--- config.mk ---
export PLATFORM = asap7
export DESIGN_NAME = mac_seq_ctrl
export DESIGN_NICKNAME = d
export VERILOG_FILES = /design/src/rtl/mac_seq_pkg.sv /design/src/rtl/mac_seq_dp.sv /design/src/rtl/mac_seq_ctrl.sv
export SDC_FILE = /design/constraint.sdc
export NUM_CORES = 1
export LEC_CHECK = 0
export BUFFER_PORTS_ARGS = -buffer_cell BUFx2_ASAP7_75t_R
export CORE_MARGIN = 1.5
export CORE_UTILIZATION = 55
export CORNER = TC
export DETAILED_ROUTE_END_ITERATION = 8
export MAX_ROUTING_LAYER = M5
export PLACE_DENSITY = 0.8
export SLEW_MARGIN = 30
export SYNTH_ARGS = -nofsm -noshare
export SYNTH_HDL_FRONTEND = slang
export SYNTH_SLANG_ARGS = --single-unit
--- constraint.sdc ---
# times in ps, capacitances in fF
create_clock -name clk -period 693 [get_ports clk]
set_input_delay 138.6 -clock clk [delete_from_list [all_inputs] [get_ports clk]]
set_output_delay 138.6 -clock clk [all_outputs]
set_load 2 [all_outputs]
--- src/rtl/mac_seq_pkg.sv ---
// Shared types and constants for the sequential multiply-accumulate controller.
// The overflow mode is chosen by MAC_SEQ_SAT_EN (see mac_seq_ctrl).
package mac_seq_pkg;

   localparam int OP_W  = 8;
   localparam int ACC_W = 16;

   localparam logic [ACC_W-1:0] SAT_VAL = 16'hFFFF;

   typedef enum logic [1:0] {
      IDLE = 2'd0,
      RUN  = 2'd1,
      DONE = 2'd2
   } state_e;

endpackage

--- src/rtl/mac_seq_dp.sv ---
// Combinational datapath: 8x8 unsigned multiply followed by a 16-bit add.
// The add's carry-out is reported so the controller can flag or saturate.
module mac_seq_dp
   import mac_seq_pkg::*;
(
   input  logic [OP_W-1:0]  a,
   input  logic [OP_W-1:0]  b,
   input  logic [ACC_W-1:0] acc,
   output logic [ACC_W-1:0] sum,
   output logic             carry
);

   logic [ACC_W-1:0] prod;

   always_comb begin
      prod         = ACC_W'(a) * ACC_W'(b);
      {carry, sum} = {1'b0, acc} + {1'b0, prod};
   end

endmodule

--- src/rtl/mac_seq_ctrl.sv ---
// Job controller: accepts len operand pairs, accumulates a*b, presents the sum.
// Define MAC_SEQ_SAT_EN to saturate the accumulator instead of wrapping.
module mac_seq_ctrl
   import mac_seq_pkg::*;
#(
   parameter int LEN_W = 4
) (
   input  logic             clk,
   input  logic             rst,
   input  logic             start,
   input  logic [LEN_W-1:0] len,
   input  logic             in_valid,
   output logic             in_ready,
   input  logic [7:0]       a,
   input  logic [7:0]       b,
   output logic             res_valid,
   input  logic             res_ready,
   output logic [15:0]      res,
   output logic             ovf,
   output logic             busy
);

   state_e           state_q, state_d;
   logic [ACC_W-1:0] acc_q, acc_d;
   logic [LEN_W-1:0] cnt_q, cnt_d;
   logic             ovf_q, ovf_d;

   logic [ACC_W-1:0] dp_sum;
   logic             dp_carry;

   mac_seq_dp u_dp (
      .a     (a),
      .b     (b),
      .acc   (acc_q),
      .sum   (dp_sum),
      .carry (dp_carry)
   );

   always_comb begin
      state_d = state_q;
      acc_d   = acc_q;
      cnt_d   = cnt_q;
      ovf_d   = ovf_q;
      case (state_q)
         IDLE: begin
            if (start) begin
               acc_d = '0;
               ovf_d = 1'b0;
               if (len == '0) begin
                  state_d = DONE;
               end else begin
                  cnt_d   = len;
                  state_d = RUN;
               end
            end
         end
         RUN: begin
            if (in_valid) begin
`ifdef MAC_SEQ_SAT_EN
               // Once pinned at the ceiling every later add carries again, so it stays there.
               acc_d = dp_carry ? SAT_VAL : dp_sum;
`else
               acc_d = dp_sum;
`endif
               ovf_d = ovf_q | dp_carry;
               cnt_d = cnt_q - LEN_W'(1);
               if (cnt_q == LEN_W'(1)) state_d = DONE;
            end
         end
         DONE: begin
            if (res_ready) state_d = IDLE;
         end
         default: state_d = IDLE;
      endcase
   end

   always_ff @(posedge clk or posedge rst) begin
      if (rst) begin
         state_q <= IDLE;
         acc_q   <= '0;
         cnt_q   <= '0;
         ovf_q   <= 1'b0;
      end else begin
         state_q <= state_d;
         acc_q   <= acc_d;
         cnt_q   <= cnt_d;
         ovf_q   <= ovf_d;
      end
   end

   // All outputs decode straight from registers, so reset clears them without waiting for clk.
   assign in_ready  = (state_q == RUN);
   assign res_valid = (state_q == DONE);
   assign busy      = (state_q != IDLE);
   assign res       = acc_q;
   assign ovf       = ovf_q;

endmodule

Word-level counts from Yosys, hierarchy flattened
Index checks and enable logic that the tools add are counted.
{"block": "op_classes", "addsub": 2, "n_mul": 1, "n_eq_ne": 8, "muxes": 16, "bitwise": 1, "n_reduce_logical": 7}
{"cell": "2-to-1 mux 16 bit", "n": 2}
{"cell": "one-hot mux 16 bit (2 select lines)", "n": 1}
{"cell": "adder 16 x 16 -> 17 bit", "n": 1}
{"cell": "multiplier 8 x 8 -> 16 bit", "n": 1}
{"cell": "2-to-1 mux 4 bit", "n": 3}
{"cell": "2-to-1 mux 2 bit", "n": 5}
{"cell": "one-hot mux 4 bit (2 select lines)", "n": 1}
{"cell": "AND reduction 4 bit", "n": 2}
{"cell": "inequality test 2 bit (second input constant)", "n": 3}
{"cell": "one-hot mux 2 bit (3 select lines)", "n": 1}
{"cell": "equality test 4 x 1 -> 1 bit (second input constant)", "n": 1}
{"cell": "logical NOT 4 bit", "n": 1}
{"cell": "inequality test 2 x 1 -> 1 bit (second input constant)", "n": 2}
{"cell": "nonzero test 2 bit", "n": 2}
{"cell": "subtractor 4 x 1 -> 4 bit (second input constant)", "n": 1}
{"cell": "AND reduction 3 bit", "n": 1}
{"cell": "equality test 2 x 1 -> 1 bit (second input constant)", "n": 1}
{"cell": "equality test 2 bit (second input constant)", "n": 1}
{"cell": "logical NOT 2 bit", "n": 1}
{"cell": "2-to-1 mux 1 bit", "n": 2}
{"cell": "one-hot mux 1 bit (2 select lines)", "n": 1}
{"cell": "OR 1 bit", "n": 1}
{"block": "word_totals", "reg_bits": 23, "inputBits": 25, "output_inout_bits": 20, "elab_cells": 39}

Logic depth before layout (Yosys ltp)
Gate-level depths: netlist of run 1.
{"block": "logic_depth", "word_depth": 5, "ltp_mapped": 17, "depth_no_buf": 16}

Hierarchy
A second synthesis of run 1 with hierarchy kept.
{"block": "hier_totals", "hier_cells": 424, "hier_area_um2": 51.672}
{"mod": "mac_seq_dp", "n_inst": 1, "cells_each": 313, "area_each_um2": 34.802, "seq_area_each_um2": 0.000}
{"mod": "mac_seq_ctrl", "n_inst": 1, "cells_each": 111, "area_each_um2": 16.869, "seq_area_each_um2": 8.719}

Worst setup path before layout of run 1
OpenSTA, ideal clock, no wires.
{"block": "synth_path", "kind": "input to register", "start": "input port b[0]", "end": "register ovf_q, in the netlist ovf", "setup_time_ps": 8.5, "arrival_ps": 721.0, "t_required_ps": 684.5, "path_slack_ps": -36.5, "stages": 17, "n_path_buf": 1, "path_cell_list": "BUFx2 -> NAND2x1 -> FAx1 -> FAx1 -> INVx1 -> FAx1 -> INVx1 -> FAx1 -> AO221x1 -> AO21x1 -> AND2x2 -> FAx1 -> MAJx2 -> AO221x1 -> OA211x2 -> OR4x1 -> OA211x2"}
{"block": "synth_between", "elab_chain_cells": 5}
{"item": "start: declaration", "line_no": "mac_seq_ctrl.sv:15", "text": "input logic [7:0] b,"}
{"item": "multiplier 8 x 8 -> 16 bit", "line_no": "mac_seq_dp.sv:16", "text": "prod = ACC_W'(a) * ACC_W'(b);"}
{"item": "adder 16 x 16 -> 17 bit", "line_no": "mac_seq_dp.sv:17", "text": "{carry, sum} = {1'b0, acc} + {1'b0, prod};"}
{"item": "OR 1 bit", "line_no": "mac_seq_ctrl.sv:65", "text": "ovf_d = ovf_q | dp_carry;"}
{"item": "2-to-1 mux 1 bit", "line_no": "mac_seq_ctrl.sv:58", "text": "if (in_valid) begin"}
{"item": "one-hot mux 1 bit (2 select lines)", "line_no": "mac_seq_ctrl.sv:44", "text": "case (state_q)"}
{"item": "end signal: assignment", "line_no": "mac_seq_ctrl.sv:87", "text": "ovf_q <= ovf_d;"}
{"item": "end: declaration", "line_no": "mac_seq_ctrl.sv:26", "text": "logic ovf_q, ovf_d;"}
Every way passes these cells. The select of a mux whose other input is x is not followed.
A chain may end at the register's enable or synchronous reset.

Final worst setup path of run 1
{"block": "layout_path", "start": "input port a[6]", "end": "register ovf_q, in the netlist ovf"}
{"block": "layout_between", "elab_chain_cells": 5}
{"item": "start: declaration", "line_no": "mac_seq_ctrl.sv:14", "text": "input logic [7:0] a,"}
{"item": "multiplier 8 x 8 -> 16 bit", "line_no": "mac_seq_dp.sv:16"}
{"item": "adder 16 x 16 -> 17 bit", "line_no": "mac_seq_dp.sv:17"}
{"item": "OR 1 bit", "line_no": "mac_seq_ctrl.sv:65"}
{"item": "2-to-1 mux 1 bit", "line_no": "mac_seq_ctrl.sv:58"}
{"item": "one-hot mux 1 bit (2 select lines)", "line_no": "mac_seq_ctrl.sv:44"}
Every way passes these cells. The select of a mux whose other input is x is not followed.

==> results of run 1 <==
metrics by stage:
step	cells	utilization, %	hold WS, ps	TNS (ps)
after floorplan	448	-	67.4	-49.6
after global placement	583	66.1	73.5	-148
after detailed placement	583	66.1	74.7	-220
after CTS	588	66.6	73.2	0
after global routing	590	66.8	76.2	0
final	590	66.8	72.8	0
synthesized netlist by cell type (4+ instances only):
library cell and instances:
AND2x2 49, AND3x1 14, AO21x1 16, AO221x1 6
AO22x1 5, AO32x1 13, AOI21x1 5, BUFx2 20
DFFASRHQNx1 23, FAx1 49, INVx1 81, MAJx2 8
NAND2x1 38, NOR2x1 12, OA211x2 9, OA21x2 4
OAI21x1 5, OR2x2 8, XNOR2x2 26, XOR2x2 13
logic make-up after synthesis:
| kind of cell | count (synthesis) | synth area share, % |
|---|---|---|
| AND/OR/NAND/NOR | 128 | 22.0 |
| buffers and inverters | 105 | 10.4 |
| AO/OA/AOI/OAI | 70 | 15.9 |
| adder cells (fa/ha/maj) | 57 | 21.5 |
| XOR/XNOR | 42 | 13.2 |
| flip-flops | 23 | 16.9 |
| other | 1 | 0.0849 |
state kept, by name, summed over array words and instances, names as in the netlist:
name,flops
ovf,1
res,16
state_q,2
cnt_q,4
metal layers:
layer  wire length [um]  vias up
M2                  336     2138
M6                    0        0
M7                    0        -
M1                    -     1395
M5                   27        0
M4                   82       28
M3                  546      204
how the worst min path moves through the flow:
| stage | end | slack [ps] | cells past startpoint |
|---|---|---|---|
| global placement | cnt_q[3] | 74 | 2 |
| CTS | cnt_q[3] | 73 | 2 |
| detailed placement | cnt_q[3] | 75 | 2 |
| finish | res[3] | 73 | 1 |
| global route | cnt_q[3] | 76 | 2 |
| floorplan | res[3] | 67 | 1 |
layout make-up:
type	instances	area share, %
clock buffer	3	0.361
inverter	83	6.04
sequential	23	14.4
tie	23	1.66
clock inverter	1	0.144
timing repair buffer	90	12.2
tap	70	3.37
multi-input combinational	297	61.8
power by group through the flow:
stage                     Clock (mW)  Sequential, mW  Combinational, mW
after global placement             0          0.0734              0.532
after floorplan                    0          0.0697              0.456
final                         0.0180          0.0727              0.550
after global routing          0.0193          0.0737              0.576
after CTS                     0.0182          0.0725              0.542
after detailed placement           0          0.0737              0.539
what timing repair did:
| action | in CTS | in global routing |
|---|---|---|
| endpoints found under the hold margin | 0 | 0 |
| pin swaps | 2 | 3 |
| setup endpoints to repair | 2 | 3 |
| hold buffers | 0 | 0 |
| setup buffers | 1 | 2 |
==> flow_summary.json, run 1 <==
{
  "path_max_fanout": 8,
  "synth-seq-cells": 23,
  "core_um2": 90.8,
  "mappedNetlistArea_um2": 51.5,
  "rsz0062_at_grt": "false",
  "firstDrtPassIters": 4,
  "postRouteAntennaNets": 0,
  "placed_area_um2": 60.1,
  "drt_iter0_markers": 71,
  "cts_max_path_buffers": 2,
  "ys.flop_type": "DFFASRHQNx1",
  "crit_path_top_delay_cell": "FAx1",
  "start_kind": "primary input",
  "ys_types": 36,
  "path_clk_slew_ps": 42,
  "syn_inst": 426,
  "most-common-layout-cells": "INVx1, AND2x2, FAx1",
  "ys_async_sr_fraction_pct": 100,
  "grt_pass1_wl_um": 1690,
  "dr_total_vias": 3765,
  "multi_input_area_um2": 37.5,
  "fin_ws_ps": 21.2,
  "die_y_um": 12.7,
  "max_stage_delay_ps": 58,
  "syn_avg_cell_area_um2": 0.121,
  "irDropWorstVdd_v": 0.00372,
  "total_power_mw": 0.641,
  "area_growth_pct": 17.8,
  "start_util_pct": 56.7,
  "wl_per_cell_um": 1.68,
  "use_m4_pct": 1.54,
  "gp_congestion": 0.621,
  "fin_crit_sh_pct": 96.9,
  "fill_cells": 509,
  "critical_path_class": "in -> reg",
  "min-delay-start": "res[3]",
  "drc": 0,
  "synth_area_leaders": "FAx1, DFFASRHQNx1, AND2x2",
  "p_sw_share_pct": 46.3,
  "place_hpwl_um": 880,
  "power.density_mw_per_mm2": 10600,
  "antenna_cells": 0,
  "seqPwrFrac_pct": 11.3,
  "routed_wirelength_um": 992,
  "grt_max_degree": 24,
  "drv_slew": 0,
  "synth_top_area_share_pct": 19.4,
  "synth_area_leader_cell": "FAx1",
  "grt_pass1_vias": 3795,
  "worstMarginPinSlew_ps": 200,
  "io_pins": 45,
  "slew-limit-headroom_pct": 37.5,
  "mostFrequentLayoutCell": "INVx1",
  "p_comb_share_pct": 85.8,
  "placementRows": 35,
  "r2r_cells": 15,
  "globalRouteOverflowTotal": 0,
  "clk_latency_ps": 50,
  "setup_viol": 0,
  "final_area_um2": 60.6,
  "ys_seq_area_share_pct": 16.9,
  "die_area_um2": 161,
  "cts_buffers": 3,
  "use_m3_pct": 17.4,
  "cts_resized": 0,
  "grt.total_usage_pct": 10.0,
  "r2r-end": "ovf",
  "finClkSkew_ps": 4.64,
  "via_per_inst": 6.38,
  "use_m2_pct": 16.7,
  "finalHoldViolCount": 0,
  "reg2reg_slack_ps": 66,
  "post-route-min-period_ps": 672,
  "hold_class": "reg -> reg",
  "ff_latch_area_um2": 8.72,
  "endpoint": "ovf",
  "cts_tree": "done",
  "crit_start": "a[6]",
  "cts_max_level": 1,
  "status": "finished, final reports clean",
  "critPathBufInv": 3,
  "cp.depth": 17,
  "max_cap_violations": 0,
  "cp_common_cell": "FAx1",
  "pre_cts_slack_ps": -58.5,
  "cts_root_buf": "BUFx2",
  "critPathRequiredTime_ps": 740,
  "busiest_layer": "M3",
  "cp_cell_sequence": "BUFx2 > NAND2x2 > FAx1 > FAx1 > INVx1 > FAx1 > INVx1 > FAx1 > AO221x1 > AO21x1 > AND2x2 > FAx1 > MAJx2 > AO221x1 > OA211x2 > OR4x1 > OA211x2",
  "synth-warning-count": 1,
  "cp-end-kind": "flip-flop",
  "path_delay_family": "adder cells",
  "p_switching_mw": 0.297,
  "drive_above_1_share_pct": 41.9,
  "layout.nets": 595,
  "arrival_ps": 719,
  "fmaxAchievable_mhz": 1490,
  "cts.sinks": 23,
  "internal-power_mw": 0.344,
  "clockPowerShare_pct": 2.8,
  "p_leak_nw": 42.2,
  "numPortBuffers": 44,
  "r2r-start": "res[6]",
  "die_width_um": 12.7
}
No activity file was read; power rests on OpenSTA's default activity.
==> run 2: changes to the inputs <==
--- a/config.mk
+++ b/config.mk
@@ -12,6 +12,7 @@
 export DETAILED_ROUTE_END_ITERATION = 8
 export MAX_ROUTING_LAYER = M5
 export PLACE_DENSITY = 0.8
+export REMOVE_ABC_BUFFERS = 1
 export SLEW_MARGIN = 30
 export SYNTH_ARGS = -nofsm -noshare
 export SYNTH_HDL_FRONTEND = slang
==> flow_summary.json, run 2 (same netlist as run 1, synthesis figures left out) <==
{
  "postRouteAntennaNets": 0,
  "cts_max_level": 1,
  "start_kind": "primary input",
  "power.density_mw_per_mm2": 10800,
  "total_power_mw": 0.655,
  "setup_viol": 0,
  "start_util_pct": 56.7,
  "drc": 0,
  "grt.total_usage_pct": 10.3,
  "post-route-min-period_ps": 677,
  "cts_resized": 0,
  "hold_class": "reg -> reg",
  "largest_register_ffs": 16,
  "die_area_um2": 161,
  "grt_max_degree": 24,
  "dr_total_vias": 3838,
  "layout.nets": 598,
  "p_leak_nw": 42.6,
  "cts_max_path_buffers": 2,
  "critical_path_class": "in -> reg",
  "cts.sinks": 23,
  "critPathBufInv": 4,
  "cts_hold_buf": 0,
  "status": "finished, final reports clean",
  "slew-limit-headroom_pct": 66.8,
  "grt_pass1_wl_um": 1730,
  "arrival_ps": 710,
  "placed_area_um2": 60.0,
  "max_cap_violations": 0,
  "die_width_um": 12.7,
  "die_y_um": 12.7,
  "clockPowerShare_pct": 3.5,
  "io_pins": 45,
  "finClkSkew_ps": 4.51,
  "instances_no_fill": 593,
  "path_clk_slew_ps": 41,
  "mostFrequentLayoutCell": "INVx1",
  "crit_path_top_delay_cell": "FAx1",
  "place_hpwl_um": 895,
  "fmaxAchievable_mhz": 1480,
  "cts_root_buf": "BUFx2",
  "drv_slew": 0,
  "setup_tns_ps": 0,
  "path_max_fanout": 7,
  "seqPwrFrac_pct": 11.1,
  "placementRows": 35,
  "worstMarginPinSlew_ps": 106,
  "final_area_um2": 60.8,
  "path_delay_family": "adder cells",
  "core_um2": 90.8,
  "clk_latency_ps": 50,
  "p_comb_share_pct": 85.4,
  "numPortBuffers": 44,
  "globalRouteOverflowTotal": 0,
  "cp_cell_sequence": "BUFx2 > BUFx3 > BUFx3 > NAND2x1 > FAx1 > INVx1 > FAx1 > AND2x2 > FAx1 > AO221x1 > AO21x1 > AND2x2 > FAx1 > MAJx2 > AO221x1 > OA211x2 > OA211x2 > AO221x1",
  "fin_crit_sh_pct": 97.7,
  "max_stage_delay_ps": 56,
  "area_growth_pct": 18.1,
  "internal-power_mw": 0.355,
  "grt_pass1_vias": 3786,
  "routed_wirelength_um": 1020,
  "cp_common_cell": "FAx1",
  "finalHoldViolCount": 0,
  "p_switching_mw": 0.300,
  "reg2reg_slack_ps": 62,
  "drt_iter0_markers": 110,
  "postCtsSetupRepairBufs": 0,
  "gp_congestion": 0.587,
  "antenna_cells": 0,
  "p_sw_share_pct": 45.7,
  "irDropWorstVdd_v": 0.00360,
  "via_per_inst": 6.47,
  "cts_buffers": 3,
  "fin_hold_ws_ps": 71.8,
  "dp.cells": 586,
  "wl_per_cell_um": 1.71,
  "cp-end-kind": "flip-flop",
  "cts_tree": "done",
  "most-common-layout-cells": "INVx1, AND2x2, FAx1",
  "fill_cells": 483,
  "drive_above_1_share_pct": 41.9,
  "firstDrtPassIters": 4,
  "critPathRequiredTime_ps": 726
}
## run 2: cell count changes in the layout (fill, tap and decap cells not counted)
cell     previous run  this run
BUFx6f              3         2
INVx4               1         0
BUFx3              43        47
NAND2x2             2         0
BUFx10              0         1
NAND2x1            36        38
## run 2: power by group through the flow
stage | Sequential (mW) | Clock (mW) | Combinational [mW]
2_1_floorplan | 0.0712 | 0 | 0.442
3_3_place_gp | 0.0734 | 0 | 0.548
3_5_place_dp | 0.0737 | 0 | 0.556
4_1_cts | 0.0724 | 0.0232 | 0.557
5_1_grt | 0.0734 | 0.0246 | 0.586
6_report | 0.0726 | 0.0231 | 0.560
## run 2: layout make-up
type	count	area (um2)	area share, %
multi-input combinational	297	37.4	61.4
timing repair buffer	93	7.61	12.5
clock buffer	4	0.423	0.695
sequential	23	8.72	14.3
tap	70	2.04	3.35
tie	23	1.01	1.65
inverter	83	3.66	6.01
## run 2: worst paths after layout
| path | start | to | cells past startpoint |
|---|---|---|---|
| worst min-delay path | cnt_q[3] | cnt_q[3] | 2 |
| max in group asynchronous | rst | res[1] | 3 |
| worst max register to register | res[6] | res[14] | 15 |
| min in group asynchronous | rst | cnt_q[2] | 2 |
| worst min register to register | cnt_q[3] | cnt_q[3] | 2 |
| worst max-delay path | b[0] | res[14] | 18 |
## run 2: metal layers
metal	routed length, um	track usage (%)	part of all wire, %
M7	0	-	0
M2	327	16.9	32
M4	88	1.64	8.7
M5	30	1.48	3.0
M3	568	18.0	56
M6	0	-	0
## run 2: worst register-to-register path, stage delays in order (launching register included)
cell and delay, ps:
DFFASRHQNx1 79, FAx1 66, FAx1 51, INVx1 19, FAx1 38, INVx1 19, FAx1 78, AO221x1 42
AO21x1 23, AND2x2 21, FAx1 29, MAJx2 34, AO221x1 35, OA211x2 34, OA211x2 26, AO221x1 19
## run 2: per-stage QoR
stage / utilization, % / setup slack [ps]
floorplan: - / 1.89
finish: 67.0 / 16.3
detailed placement: 66.1 / -36.1
global placement: 66.1 / -26.8
global route: 67.0 / -4.22
CTS: 66.6 / 19.7
==> run 3: changes to the inputs <==
--- a/config.mk
+++ b/config.mk
@@ -5,13 +5,14 @@
 export SDC_FILE = /design/constraint.sdc
 export NUM_CORES = 1
 export LEC_CHECK = 0
+export ABC_AREA = 1
 export BUFFER_PORTS_ARGS = -buffer_cell BUFx2_ASAP7_75t_R
 export CORE_MARGIN = 1.5
-export CORE_UTILIZATION = 55
+export CORE_UTILIZATION = 54
 export CORNER = TC
 export DETAILED_ROUTE_END_ITERATION = 8
 export MAX_ROUTING_LAYER = M5
-export PLACE_DENSITY = 0.8
+export PLACE_DENSITY = 0.79
 export REMOVE_ABC_BUFFERS = 1
 export SLEW_MARGIN = 30
 export SYNTH_ARGS = -nofsm -noshare
==> flow_summary.json, run 3 <==
{
  "status": "finished, final reports clean",
  "numPortBuffers": 44,
  "cts_root_buf": "BUFx2",
  "multi_input_area_um2": 35.8,
  "placementRows": 35,
  "path_clk_slew_ps": 38,
  "synth-seq-cells": 23,
  "max_cap_violations": 0,
  "postRouteAntennaNets": 0,
  "finish.utilization_pct": 64.8,
  "synth_top_area_share_pct": 19.8,
  "globalRouteOverflowTotal": 0,
  "routed_wirelength_um": 922,
  "ys_seq_area_share_pct": 17.2,
  "finalHoldViolCount": 0,
  "place_hpwl_um": 836,
  "cp-end-kind": "flip-flop",
  "total_power_mw": 0.578,
  "fmaxAchievable_mhz": 1510,
  "worstMarginPinSlew_ps": 127,
  "mappedNetlistArea_um2": 50.6,
  "mostFrequentLayoutCell": "INVx1",
  "grt_pass1_wl_um": 1600,
  "hold_class": "reg -> reg",
  "synth_area_leaders": "FAx1, DFFASRHQNx1, INVx1",
  "fill_cells": 505,
  "grt_pass1_vias": 3670,
  "firstDrtPassIters": 4,
  "synth-warning-count": 1,
  "syn_inst": 440,
  "syn_avg_cell_area_um2": 0.115,
  "wl_per_cell_um": 1.55,
  "layout.nets": 601,
  "drive_above_1_share_pct": 35.0,
  "die_width_um": 12.7,
  "fin_crit_sh_pct": 95.8,
  "die_area_um2": 161,
  "fin_hold_ws_ps": 57.2,
  "cts_max_path_buffers": 2,
  "core_um2": 90.8,
  "critPathRequiredTime_ps": 722,
  "m4_length_um": 75,
  "cts_max_level": 1,
  "drt_iter0_markers": 44,
  "die_y_um": 12.7,
  "path_max_fanout": 5,
  "io_pins": 45,
  "gp_congestion": 0.579,
  "clk_latency_ps": 49,
  "wl_m2_um": 293,
  "p_leak_nw": 40.6,
  "irDropWorstVdd_v": 0.00352,
  "grt_max_degree": 24,
  "slew-limit-headroom_pct": 60.3,
  "antenna_cells": 0,
  "yosys-top-cells-count": "INVx1, AND2x2, FAx1, NAND2x1, XOR2x2",
  "synth_area_leader_cell": "FAx1",
  "cts.sinks": 23,
  "ys_async_sr_fraction_pct": 100,
  "yosys.cell_count.top_type": "INVx1",
  "finClkSkew_ps": 4.19,
  "drc": 0,
  "grt.total_usage_pct": 9.46,
  "cts_hold_buf": 0,
  "start_kind": "primary input",
  "setup_viol": 0,
  "area_growth_pct": 16.3,
  "start_util_pct": 55.7,
  "arrival_ps": 693,
  "ys_types": 30,
  "critical_path_class": "in -> reg",
  "drv_slew": 0,
  "largest_register_ffs": 16,
  "dr_total_vias": 3589,
  "power.density_mw_per_mm2": 9820,
  "rsz0062_at_grt": "false",
  "cts_tree": "done",
  "via_per_inst": 6.02,
  "post-route-min-period_ps": 664,
  "ff_latch_area_um2": 8.72,
  "most-common-layout-cells": "INVx1, AND2x2, FAx1",
  "wl_m3_um": 521,
  "cts_buffers": 3,
  "ys.flop_type": "DFFASRHQNx1"
}
run 3: changes by cell type in the layout (fill, tap and decap cells not counted), sizes merged, moves of 8 or more:
cell	before	now
OA211	9	0
BUF	97	81
AO21	16	24
XOR2	14	26
AO32	13	4
NOR2	12	27
XNOR2	28	7
INV	83	106
run 3: report_power, final:
group	internal (mW)	total, mW	switching, mW	leakage, nW
clock	0.00591	0.0175	0.0115	0.273
combinational	0.236	0.491	0.255	36.8
sequential	0.0543	0.0690	0.0147	3.61
run 3: worst max-delay path, stage by stage:
cell and delay, ps:
BUFx2 23, NAND2x1 18, FAx1 59, FAx1 53, INVx1 20, FAx1 41, INVx1 19, FAx1 67
OR2x2 31, AND2x2 22, INVx1 10, OAI21x1 16, FAx1 23, AO21x1 30, AO21x1 24, AO21x1 29
AO21x1 29, AO21x1 26, OAI22x1 12
run 3: logic make-up after synthesis:
| family | after synthesis | synth area share (%) |
|---|---|---|
| simple gates | 142 | 25.1 |
| buf+inv | 123 | 11.9 |
| compound gates | 66 | 14.6 |
| fa+ha+maj | 52 | 20.6 |
| xor+xnor | 33 | 10.5 |
| flops | 23 | 17.2 |
| other cells | 1 | 0.0865 |
run 3: area by class of cell:
cell class                 count  area share (%)
timing repair buffer          77            10.6
clock buffer                   4           0.496
sequential                    23            14.8
tie                           23            1.71
tap                           70            3.47
inverter                     106            8.15
multi-input combinational    293            60.8
run 3: final timing paths:
path | start | end | slack [ps] | depth (start not counted)
setup / recovery | b[0] | res[14] | 29 | 19
hold / removal | res[14] | res[14] | 57 | 1
setup reg to reg | res[6] | res[14] | 80 | 17
hold reg to reg | res[14] | res[14] | 57 | 1
max in group asynchronous | rst | res[4] | 537 | 4
min in group asynchronous | rst | cnt_q[3] | 83 | 2
run 3: per-stage QoR:
stage	setup TNS [ps]	area, um2	std cells	setup slack [ps]
2_1_floorplan	0	50.3	445	2.15
3_3_place_gp	-45.4	58.3	590	-17.0
3_5_place_dp	-101	58.3	590	-31.5
4_1_cts	0	58.6	594	21.8
5_1_grt	0	58.8	596	1.78
6_report	0	58.8	596	29.2
run 3: layer usage:
layer	vias to the layer above	track usage, %	share of wire [%]
M3	186	17.1	57
M7	-	-	0
M5	0	1.48	3.5
M2	2009	14.5	32
M1	1361	-	-
M4	33	1.76	8.1
M6	0	-	0
run 3: repair_timing:
action,in CTS,in global routing
endpoints found under the setup margin,0,2
resized for setup,0,0
setup buffers,0,0
